<file path="config.mk">
export PLATFORM = ihp-sg13g2
export DESIGN_NAME = factorizer_serial
export DESIGN_NICKNAME = d
export VERILOG_FILES = /design/src/rtl/factorizer_pkg.sv /design/src/rtl/mod_step.sv /design/src/rtl/factorizer_serial.sv
export SDC_FILE = /design/constraint.sdc
export NUM_CORES = 1
export LEC_CHECK = 0
export CELL_PAD_IN_SITES_DETAIL_PLACEMENT = 1
export CELL_PAD_IN_SITES_GLOBAL_PLACEMENT = 1
export CORE_ASPECT_RATIO = 1.5
export CORE_MARGIN = 22
export CORE_UTILIZATION = 50
export DETAILED_ROUTE_END_ITERATION = 8
export DONT_BUFFER_PORTS = 1
export PLACE_DENSITY_LB_ADDON = 0.1
export SETUP_SLACK_MARGIN = 0.02
export SLEW_MARGIN = 20
export SYNTH_ARGS = -nofsm -noshare
export SYNTH_HDL_FRONTEND = slang
export SYNTH_SLANG_ARGS = --single-unit
</file>
<file path="constraint.sdc">
create_clock -name clk -period 2 [get_ports clk]
set_input_delay 0.2 -clock clk [delete_from_list [all_inputs] [get_ports clk]]
set_output_delay 0.2 -clock clk [all_outputs]
set_load 0.02 [all_outputs]
</file>
<file path="src/rtl/factorizer_pkg.sv">
// Shared definitions for the serial factorizer: FSM state encoding and parameter defaults.
package factorizer_pkg;

  localparam int unsigned FACT_WIDTH_DEF   = 7;
  localparam int unsigned FACT_MAX_DIV_DEF = 9;

  typedef logic [1:0] state_t;

  localparam state_t IDLE = 2'd0;
  localparam state_t RUN  = 2'd1;
  localparam state_t DONE = 2'd2;

endpackage

</file>
<file path="src/rtl/mod_step.sv">
// One MSB-first residue step for a fixed divisor: r' = (2r+b >= DIV) ? 2r+b-DIV : 2r+b.
module mod_step #(
  parameter int unsigned DIV = 3,
  parameter int unsigned RW  = 4
) (
  input  logic [RW-1:0] residue,
  input  logic          bit_in,
  output logic [RW-1:0] residue_next
);

  logic [RW:0] t_c;

  // Residue stays below DIV, so a single conditional subtract keeps it reduced.
  always_comb begin
    t_c          = {residue, bit_in};
    residue_next = RW'(t_c);
    if (t_c >= (RW+1)'(DIV)) begin
      residue_next = RW'(t_c - (RW+1)'(DIV));
    end
  end

endmodule

</file>
<file path="src/rtl/factorizer_serial.sv">
// Bit-serial divisibility tester: reports which of 2..MAX_DIV divide the operand.
module factorizer_serial
  import factorizer_pkg::*;
#(
  parameter int unsigned WIDTH   = FACT_WIDTH_DEF,
  parameter int unsigned MAX_DIV = FACT_MAX_DIV_DEF
) (
  input  logic                       clk,
  input  logic                       reset,
  input  logic                       in_valid,
  output logic                       in_ready,
  input  logic [WIDTH-1:0]           number,
  output logic                       out_valid,
  input  logic                       out_ready,
  output logic [MAX_DIV-2:0]         factors,
  output logic [$clog2(MAX_DIV)-1:0] factor_count
);

  localparam int unsigned RW   = $clog2(MAX_DIV);
  localparam int unsigned NDIV = MAX_DIV - 1;
  localparam int unsigned CW   = $clog2(WIDTH);

  state_t                   state_q, state_d;
  logic [WIDTH-1:0]         shreg_q, shreg_d;
  logic [CW-1:0]            cnt_q, cnt_d;
  logic [NDIV-1:0][RW-1:0]  res_q, res_d, res_nxt_c;
  logic [NDIV-1:0]          factors_q, factors_d;
  logic [RW-1:0]            fcount_q, fcount_d;
  logic                     in_ready_q, in_ready_d;
  logic                     out_valid_q, out_valid_d;
  logic [NDIV-1:0]          zero_c;
  logic [RW-1:0]            pop_c;

  // One residue stepper per divisor, all fed the current operand MSB.
  for (genvar d = 2; d <= MAX_DIV; d++) begin : g_div
    mod_step #(
      .DIV (d),
      .RW  (RW)
    ) u_step (
      .residue      (res_q[d-2]),
      .bit_in       (shreg_q[WIDTH-1]),
      .residue_next (res_nxt_c[d-2])
    );
  end

  // Divisibility flags and their population count from the post-step residues.
  always_comb begin
    pop_c = '0;
    for (int unsigned i = 0; i < NDIV; i++) begin
      zero_c[i] = (res_nxt_c[i] == '0);
      pop_c     = pop_c + RW'(zero_c[i]);
    end
  end

  // Next-state and datapath control.
  always_comb begin
    state_d   = state_q;
    shreg_d   = shreg_q;
    cnt_d     = cnt_q;
    res_d     = res_q;
    factors_d = factors_q;
    fcount_d  = fcount_q;

    case (state_q)
      IDLE: begin
        if (in_valid) begin
          shreg_d = number;
          res_d   = '0;
          cnt_d   = CW'(WIDTH - 1);
          state_d = RUN;
        end
      end
      RUN: begin
        shreg_d = shreg_q << 1;
        res_d   = res_nxt_c;
        cnt_d   = cnt_q - CW'(1);
        if (cnt_q == '0) begin
          cnt_d     = '0;
          factors_d = zero_c;
          fcount_d  = pop_c;
          state_d   = DONE;
        end
      end
      DONE: begin
        if (out_ready) begin
          state_d = IDLE;
        end
      end
      default: begin
        state_d = IDLE;
      end
    endcase

    in_ready_d  = (state_d == IDLE);
    out_valid_d = (state_d == DONE);
  end

  // State and datapath registers; reset wins over any handshake on the same edge.
  always_ff @(posedge clk) begin
    if (reset) begin
      state_q     <= IDLE;
      shreg_q     <= '0;
      cnt_q       <= '0;
      res_q       <= '0;
      factors_q   <= '0;
      fcount_q    <= '0;
      in_ready_q  <= 1'b1;
      out_valid_q <= 1'b0;
    end else begin
      state_q     <= state_d;
      shreg_q     <= shreg_d;
      cnt_q       <= cnt_d;
      res_q       <= res_d;
      factors_q   <= factors_d;
      fcount_q    <= fcount_d;
      in_ready_q  <= in_ready_d;
      out_valid_q <= out_valid_d;
    end
  end

  assign in_ready     = in_ready_q;
  assign out_valid    = out_valid_q;
  assign factors      = factors_q;
  assign factor_count = fcount_q;

endmodule

</file>
* Word-level counts from Yosys, hierarchy flattened
Cells that the tools add are included.
Storage, ports and cells: register bits after elaboration 58, logic and storage cells 76, input bits 11, output and inout port bits 14
Operators by class: reduce and logical (&&, ||, !) cells 14, equal/unequal tests 4, muxes and demuxes 19, $lt $le $gt $ge 8, $add $sub $neg 16
Operators with widths (number):
- $pmux 32 s2 | 1
- $logic_not 4->1 | 8
- $mux 32 | 1
- $mux 4 | 8
- $ge 5x3->1 const B | 4
- $add 4x1->4 | 4
- $sub 4x3->4 const B | 4
- $pmux 7 s2 | 1
- $ge 5x2->1 const B | 2
- $ge 5x4->1 const B | 2
- $sub 4x2->4 const B | 2
- $sub 4x4->4 const B | 2
- $mux 7 | 1
- $mux 2 | 3
- $mux 3 | 2
- $pmux 2 s3 | 1
- $pmux 3 s2 | 1
- $add 3x1->4 | 1
- $eq 2x2->1 const B | 2
- $logic_not 2->1 | 2
- $reduce_and 2->1 | 2
- $add 2x1->3 | 1
- $logic_not 3->1 | 1
- $sub 3x1->3 const B | 1
- 4 further kinds | 4

* Logic depth before layout (Yosys ltp)
Gate-level depths: netlist of the first run.
word-level depth 10, mapped depth 10, mapped depth without buffers 9

* Hierarchy
Synthesis of the first run repeated with hierarchy kept, for this count alone.
Unflattened totals: cell total of the unflattened synthesis 381, area, all modules 5922.5 um2
Modules (own cells, without submodules):
- factorizer_serial | area an instance 5055.3 um2, cells an instance 293, sequential area each 2792.4 um2, instances 1
- mod_step (g_div[5].u_step) | area an instance 156.0 um2, cells an instance 14, sequential area each 0.0 um2, instances 1
- mod_step (g_div[9].u_step) | area an instance 147.0 um2, cells an instance 16, sequential area each 0.0 um2, instances 1
- mod_step (g_div[7].u_step) | area an instance 143.3 um2, cells an instance 15, sequential area each 0.0 um2, instances 1
- mod_step (g_div[3].u_step) | area an instance 134.3 um2, cells an instance 12, sequential area each 0.0 um2, instances 1
- mod_step (g_div[6].u_step) | area an instance 116.1 um2, cells an instance 11, sequential area each 0.0 um2, instances 1
- mod_step (g_div[2].u_step) | area an instance 81.6 um2, cells an instance 9, sequential area each 0.0 um2, instances 1
- mod_step (g_div[4].u_step) | area an instance 54.4 um2, cells an instance 7, sequential area each 0.0 um2, instances 1
- mod_step (g_div[8].u_step) | area an instance 34.5 um2, cells an instance 4, sequential area each 0.0 um2, instances 1

* Worst setup path after synthesis of the first run
Ideal clock, no wire load.
kind flip-flop to flip-flop, from register shreg_q[6], to register fcount_q[2], in the netlist factor_count[2], path buffers 1, library setup time 138 ps, cell stages (with the launch flop) 11, data arrival time 1533 ps, period minus slack after synthesis 1671 ps, required time 1862 ps, path slack 329 ps, path through dfrbpq_1 buf_8 nor3_2 o21ai_1 a21oi_2 a221oi_1 nand3b_1 and4_1 a221oi_1 xnor2_1 a221oi_1
On the way: word-level cells in the longest chain between the ends 10, elaborated cells between the ends (all ways) 39, those cells by class add/sub (15); order compare (8); mux (8); reduce/logical (8)
RTL lines:
- start, declared | RTL line factorizer_serial.sv:24 | logic [WIDTH-1:0] shreg_q, shreg_d;
- start signal, assigned | RTL line factorizer_serial.sv:111 | shreg_q <= shreg_d;
- $sub 4x2->4 / $ge 5x2->1 (equally long branches) | RTL line mod_step.sv:18, mod_step.sv:17
- $mux 4 | RTL line mod_step.sv:17 | if (t_c >= (RW+1)'(DIV)) begin
- $logic_not 4->1 | RTL line factorizer_serial.sv:50 | zero_c[i] = (res_nxt_c[i] == '0);
- $add 1x1->2 | RTL line factorizer_serial.sv:51 | pop_c = pop_c + RW'(zero_c[i]);
- $add 2x1->3 | RTL line factorizer_serial.sv:51
- $add 3x1->4 | RTL line factorizer_serial.sv:51
- $add 4x1->4 (3 in series) | RTL line factorizer_serial.sv:51
- $add 4x1->4 (*) | RTL line factorizer_serial.sv:51
- end signal, assigned | RTL line factorizer_serial.sv:115 | fcount_q <= fcount_d;
- end, declared | RTL line factorizer_serial.sv:28 | logic [RW-1:0] fcount_q, fcount_d;
Every way passes the cells marked *; elsewhere a longest branch is shown, timed or not. A chain may end at the register's enable or synchronous reset.

* Worst setup path after layout of the first run
Same ends and word-level chain as after synthesis.

==> results of run 1 <==
cells in the final DEF, fill, tap and decap left out, drive strengths merged, types with 7 or more instances in the layout:
master | synthesis | routed
dfrbpq | 53 | 53
a221oi | 12 | 12
nand3 | 11 | 11
nand2b | 8 | 8
o21ai | 34 | 34
a21oi | 26 | 26
and2 | 7 | 7
nor3 | 31 | 31
nand2 | 26 | 26
inv | 13 | 16
buf | 19 | 45
nor2 | 58 | 58
a22oi | 22 | 22
tiehi | 1 | 53
repair_timing:
action,CTS,global route
gates resized for setup,0,2
pin swaps,1,5
setup buffers,1,6
endpoints found under the hold margin,0,0
endpoints found under the setup margin,1,3
worst max-delay path: stages, from the launching register on:
cell,delay [ns]
dfrbpq_2,0.22
buf_8,0.09
buf_4,0.09
nor3_2,0.14
a221oi_1,0.14
o21ai_1,0.14
a21oi_1,0.12
nor2_2,0.14
xnor2_1,0.12
a221oi_1,0.24
xnor2_1,0.12
a221oi_1,0.12
synth_stat cells:
library cell	instances	area share, %
nor2_2	1	0.20
and2_2	1	0.20
inv_1	13	1.3
nor2b_1	4	0.66
or3_1	4	0.93
buf_8	1	0.43
nor4_1	3	0.60
and2_1	6	1.0
nand3b_1	5	1.2
or3_2	1	0.27
a21o_1	4	0.93
a21oi_2	1	0.27
nor3_1	27	4.5
xnor2_1	5	1.3
tiehi	1	0.13
or4_1	1	0.27
and4_1	1	0.27
dfrbpq_1	53	48
and3_1	2	0.47
mux2_1	3	1.0
or2_1	6	1.0
a22oi_1	22	4.4
nand2b_1	8	1.3
xor2_1	1	0.27
nor2_1	57	7.6
buf_1	18	2.4
nand3_1	11	1.8
nand2_1	26	3.5
nand4_1	1	0.20
o21ai_1	34	5.6
a21oi_1	25	4.2
a221oi_1	12	3.2
nor3_2	4	1.2
through the flow:
stage,total power [W],cells,area [um^2]
2_1_floorplan,0.00189,414,5840
3_3_place_gp,0.00199,424,5920
3_5_place_dp,0.00200,424,5920
4_1_cts,0.00240,437,6080
5_1_grt,0.00255,443,6160
6_report,0.00243,443,6160
path summary, 6_finish.rpt:
check               endpoint       start  cells past startpoint
max reg2reg  factor_count[2]  shreg_q[6]                     11
max          factor_count[2]  shreg_q[6]                     11
min reg2reg        res_q[27]   res_q[27]                      2
min          factor_count[3]       reset                      1
kinds of logic (layout without fill, tap and decap cells):
| family | Yosys count | count (layout) | synth area share [%] |
|---|---|---|---|
| AND/OR/NAND/NOR | 169 | 169 | 27.1 |
| other | 1 | 53 | 0.133 |
| buffers and inverters | 32 | 61 | 4.12 |
| flip-flops | 53 | 53 | 47.5 |
| XOR/XNOR | 6 | 6 | 1.59 |
| multiplexers | 3 | 3 | 0.996 |
| AO/OA/AOI/OAI | 98 | 98 | 18.6 |
report_power, final:
part           switching (W)  internal (W)
Clock               0.000230      0.000171
Sequential         0.0000497       0.00151
Combinational       0.000279      0.000186
area by class of cell:
class                   instances  share of cell area [%]
repair buffers                 36                    5.16
flip-flops and latches         53                    42.2
multi-input cells             276                    42.9
clock buffers                   9                    2.12
tie cells                      53                    6.25
clock inverters                 3                   0.265
inverters                      13                    1.15
routing by layer:
layer / track usage, % / routed length, um / vias to the layer above
Metal1: - / - / 1439
Metal2: 20.0 / 6720 / 1211
Metal3: 8.72 / 3690 / 38
Metal4: 0 / 252 / 0
Metal5: 0 / 0 / -
sequential cells by signal (all words and copies together) (netlist names):
| signal | flops |
|---|---|
| state_q | 2 |
| factors | 8 |
| cnt_q | 3 |
| shreg_q | 7 |
| in_ready | 1 |
| factor_count | 4 |
| res_q | 28 |
==> PnR_summary.wiki, run 1 <==
{| class="wikitable"
! Metric !! Value
|-
| Number of ports placed on the die boundary || 25
|-
| Number of diodes added for antenna fixing || 0
|-
| Actual transition at the worst max-transition pin || 0.406 ns
|-
| Period Utilization, post-route || 91.5%
|-
| Latest clock arrival within the worst-skew pair || 0.24 ns
|-
| Synth Instances || 362
|-
| Maximum clock rate || 546 MHz
|-
| GRT Overall Usage || 6.84%
|-
| Ratio of cells with drive above 1 in the final layout || 5.64%
|-
| DRC viols || 0
|-
| Number of hold-repair buffers added at the cts stage || 0
|-
| Total negative slack || 0 ns
|-
| Clock tree from TritonCTS || built
|-
| H-tree depth reported by CTS || 3
|-
| Remaining Overflow, GRT || 0
|-
| Antenna viol nets, final || 0
|-
| Clock tree skew after final layout || 0.00811 ns
|-
| DRT iter0 DRCs || 169
|-
| Final hold viol count || 0
|-
| Status || finished, final reports clean
|-
| # rows || 33
|-
| Tap cell count || 0
|-
| Pin count of the biggest net entering global routing || 55
|-
| Number of vias after detailed routing || 2,688
|-
| Worst hold margin || 0.0175 ns
|-
| Horizontal extent of the die || 129 um
|-
| Clock Tree Root || buf_4
|-
| DRT Pass-1 Iters || 5
|-
| Static leakage || 257 nW
|-
| Final setup fails || 0
|-
| Num Clock Sinks || 53
|-
| Number of unique standard cell types used by synthesis || 33
|-
| Via-to-Cell Ratio || 6.07
|-
| Number of global-route vias before repair || 2,742
|-
| Final core utilization || 58.1%
|-
| Sequential Area || 2600 um^2
|-
| Final net count || 453
|-
| Growth of design area from synthesis to finish || 12.7%
|-
| Pins over their fanout limit || 0
|-
| Worst setup slack after layout || 0.170 ns
|-
| Worst reg2reg setup slack || 0.17 ns
|-
| Global-route wire length before repair || 17,100 um
|-
| Crit end category || flop
|-
| Number of fill cells || 756
|-
| Max-slew violation count || 0
|-
| Clock Path Buffers || 2
|-
| Crit Path Max Fanout || 8
|-
| Vertical die dimension || 172 um
|-
| CORE AREA || 10,600 um^2
|-
| Min-Delay Path Class || in2reg
|-
| Post-synth design cell area || 5460 um^2
|-
| Post-CTS clock slew at the launch and capture registers of the worst setup and hold paths || 0.05 ns
|-
| Register bit count reported by yosys || 53
|-
| P per Cell Area || 395 nW/um^2
|-
| Area of the die || 22,200 um^2
|-
| Half-perimeter wire length after placement || 7910 um
|-
| Post-Place Setup Slack || 0.0660 ns
|-
| Multi-input combinational cell area || 2640 um^2
|-
| Worst EP arrival || 1.93 ns
|-
| Wirelength per Cell || 24.1 um
|-
| Maximum VDD drop || 2.67 mV
|-
| YS warnings || 1
|-
| Fraction of the yosys area taken by sequential cells || 47.5%
|-
| Starting utilization of the core area || 51.5%
|-
| Kind of start point of the critical path || flop
|-
| Number of antenna violations at the first check in global routing || 0
|-
| Detailed Route WL || 10,700 um
|-
| CTS Buf Count || 9
|-
| Mapped Avg Cell Area || 15.1 um^2
|-
| Global placement routability congestion || 0.478
|-
| Required time reported for the critical path endpoint || 2.10 ns
|-
| IO Port Bufs || 0
|-
| Max transition margin || 83.8%
|-
| Critical path type || reg2reg
|-
| Post-route minimum period || 1.83 ns
|-
| Count of max-cap constraint violations || 0
|}
No activity file was read; power rests on OpenSTA's default activity.
==> inputs of run 2 (changes only) <==
CORE_ASPECT_RATIO = 0.6   (was 1.5)
CORE_UTILIZATION = 53   (was 50)
clock period = 2.3 ns   (was 2 ns; I/O delays follow)
==> run 2 against run 1 <==
Effect of this change:
- combinational power down 17%
- clock skew up 0.0040 ns
- highest routed layer unchanged
- register-to-register slack better by 0.04 ns
- non-clock buffer count down 10
- die area down 3.5%
- cell count down 2.3%
==> PnR_summary.wiki, run 2 (synthesized netlist as in run 1, its figures left out) <==
{| class="wikitable"
! Metric !! Value
|-
| Max transition margin || 74.7%
|-
| Highest-count cells in the layout ignoring fill and taps || nor2_1 (57), dfrbpq_1 (53), tiehi (53)
|-
| P_int || 0.00160 W
|-
| Routed Metal2 length || 5940 um
|-
| Total negative slack || 0 ns
|-
| Wire length on Metal4 || 108 um
|-
| Number of global-route vias before repair || 2,920
|-
| Via-to-Cell Ratio || 6.22
|-
| Pins over their fanout limit || 0
|-
| Number of buffer and inverter stages on the critical path || 2
|-
| Period Utilization, post-route || 90.8%
|-
| H-tree depth reported by CTS || 3
|-
| Worst reg2reg startpoint || shreg_q[6]
|-
| Worst reg2reg endpoint || factor_count[2]
|-
| Kind of start point of the critical path || flop
|-
| Sequential fraction of design power || 64.7%
|-
| Horizontal extent of the die || 175 um
|-
| Vertical die dimension || 123 um
|-
| Number of ports placed on the die boundary || 25
|-
| Number of standard cells in the layout, taps in and fillers out || 433
|-
| Crit end category || flop
|-
| Maximum VDD drop || 4.77 mV
|-
| P per Cell Area || 348 nW/um^2
|-
| Starting utilization of the core area || 55.3%
|-
| Part of the power in the clock network || 16.9%
|-
| Wirelength per Cell || 26.1 um
|-
| Tap cell count || 0
|-
| DRT Pass-1 Iters || 4
|-
| Actual transition at the worst max-transition pin || 0.634 ns
|-
| Cell repeated most along the worst path || a221oi_1
|-
| Clock Tree Root || buf_4
|-
| Number of diodes added for antenna fixing || 0
|-
| Count of max-cap constraint violations || 0
|-
| Master of the slowest instance on the critical path || o21ai_1
|-
| DRT iter0 DRCs || 129
|-
| Half-perimeter wire length after placement || 8510 um
|-
| Number of cells traversed by the worst hold path || 1
|-
| IO Port Bufs || 0
|-
| Kind of cell with the highest combined delay on the critical path || compound AO/OA/AOI/OAI gates
|-
| Reported net switching power || 0.000498 W
|-
| Status || finished, final reports clean
|-
| Metal3 wire len || 5250 um
|-
| Clock tree skew after final layout || 0.0122 ns
|-
| Number of antenna violations at the first check in global routing || 0
|-
| Worst EP arrival || 2.19 ns
|-
| Final net count || 443
|-
| Total power || 0.00210 W
|-
| CTS Buf Count || 9
|-
| Clock Path Buffers || 2
|-
| Fraction of power consumed by combinational cells || 18.4%
|-
| Detailed Route WL || 11,300 um
|-
| Post-route minimum period || 2.09 ns
|-
| Largest register by flop count || res_q
|-
| Final setup fails || 0
|-
| Critical path type || reg2reg
|-
| Post-route design area || 6030 um^2
|-
| Unrepaired setup endpoints after global routing || no
|-
| Latest clock arrival within the worst-skew pair || 0.25 ns
|-
| Min-Delay Path Class || in2reg
|-
| Sw Share || 23.7%
|-
| Max-slew violation count || 0
|-
| Number of vias after detailed routing || 2,692
|-
| Clock tree from TritonCTS || built
|-
| Quantity of gates resized following cts || 0
|-
| Static leakage || 215 nW
|-
| Num Clock Sinks || 53
|-
| Ratio of cells with drive above 1 in the final layout || 4.39%
|-
| Worst reg2reg setup slack || 0.21 ns
|-
| Crit Path Max Fanout || 8
|-
| Global-route wire length before repair || 18,400 um
|-
| DRC viols || 0
|-
| CORE AREA || 9870 um^2
|-
| Reg2reg path depth || 11
|-
| Growth of design area from synthesis to finish || 10.4%
|-
| Number of fill cells || 686
|-
| Slowest Stage Delay on Critical Path || 0.28 ns
|-
| Max FFs per register || 28
|-
| Post-CTS clock slew at the launch and capture registers of the worst setup and hold paths || 0.06 ns
|-
| Antenna viol nets, final || 0
|-
| Cell Chain, Critical Path || buf_1, nor3_2, o21ai_1, a21oi_2, a221oi_1, nand3b_1, buf_4, and4_1, a221oi_1, xnor2_1, a221oi_1
|-
| Hold path startpoint || reset
|-
| Endpoint, Worst Hold || factors[7]
|-
| Global placement routability congestion || 0.487
|-
| Maximum clock rate || 479 MHz
|-
| Placed cells || 417
|-
| GRT Overall Usage || 7.25%
|-
| Area of the die || 21,500 um^2
|-
| # rows || 20
|-
| Pin count of the biggest net entering global routing || 55
|-
| Final hold viol count || 0
|-
| Commonest non-fill, non-tap cell in the layout || nor2_1
|-
| Remaining Overflow, GRT || 0
|-
| Total placed instance area || 5850 um^2
|-
| Required time reported for the critical path endpoint || 2.40 ns
|}
[run 2: cell count changes in the layout (fill, tap and decap cells not counted), sizes merged]
cell and change:
buf -10
[run 2: metal layers]
| metal | up-vias | GRT usage (%) | share of wire, % |
|---|---|---|---|
| Metal2 | 1248 | 17.4 | 53 |
| Metal5 | - | 0 | 0 |
| Metal1 | 1413 | - | - |
| Metal4 | 0 | 0 | 0.96 |
| Metal3 | 31 | 12.1 | 46 |
[run 2: final cells by class]
type	count	area, um^2	share of cell area, %
Clock buffer	9	131	2.17
Timing Repair Buffer	26	198	3.28
Sequential cell	53	2600	43.1
Tie cell	53	385	6.38
Clock inverter	3	16.3	0.271
Multi-Input combinational cell	276	2630	43.7
Inverter	13	70.8	1.17
[run 2: power groups by stage]
stage	combinational, W	clock [W]	sequential (W)
4_1_cts	0.000361	0.000364	0.00136
6_report	0.000387	0.000355	0.00136
3_5_place_dp	0.000357	0	0.00138
2_1_floorplan	0.000276	0	0.00137
3_3_place_gp	0.000340	0	0.00138
5_1_grt	0.000426	0.000389	0.00136
[run 2: worst max path at each step]
stage               start               to  slack (ns)  depth (start not counted)
3_5_place_dp   shreg_q[6]  factor_count[2]        0.18                         10
5_1_grt          res_q[0]  factor_count[2]        0.06                         10
2_1_floorplan  shreg_q[6]  factor_count[2]        0.63                         10
4_1_cts        shreg_q[6]  factor_count[2]        0.16                         10
6_report       shreg_q[6]  factor_count[2]        0.21                         11
3_3_place_gp     res_q[0]  factor_count[2]        0.37                         10
[run 2: what timing repair did]
| action | in CTS | in global routing |
|---|---|---|
| setup endpoints to repair | 0 | 1 |
| setup buffers | 0 | 4 |
| hold buffers | 0 | 0 |
| endpoints found under the hold margin | 0 | 0 |
[run 2: per-stage QoR]
step           util [%]  setup slack (ns)  hold WS [ns]
2_1_floorplan         -             0.629         0.265
3_3_place_gp       59.2             0.367         0.283
3_5_place_dp       59.2             0.183         0.277
4_1_cts            60.7             0.158        0.0445
5_1_grt            61.1            0.0582        0.0335
6_report           61.1             0.212        0.0343
[run 2: worst reg2reg max path: stages (launching register included)]
cell and delay (ns):
dfrbpq_1 0.23, buf_1 0.18, nor3_2 0.06, o21ai_1 0.28
a21oi_2 0.15, a221oi_1 0.28, nand3b_1 0.15, buf_4 0.12
and4_1 0.08, a221oi_1 0.15, xnor2_1 0.14, a221oi_1 0.14
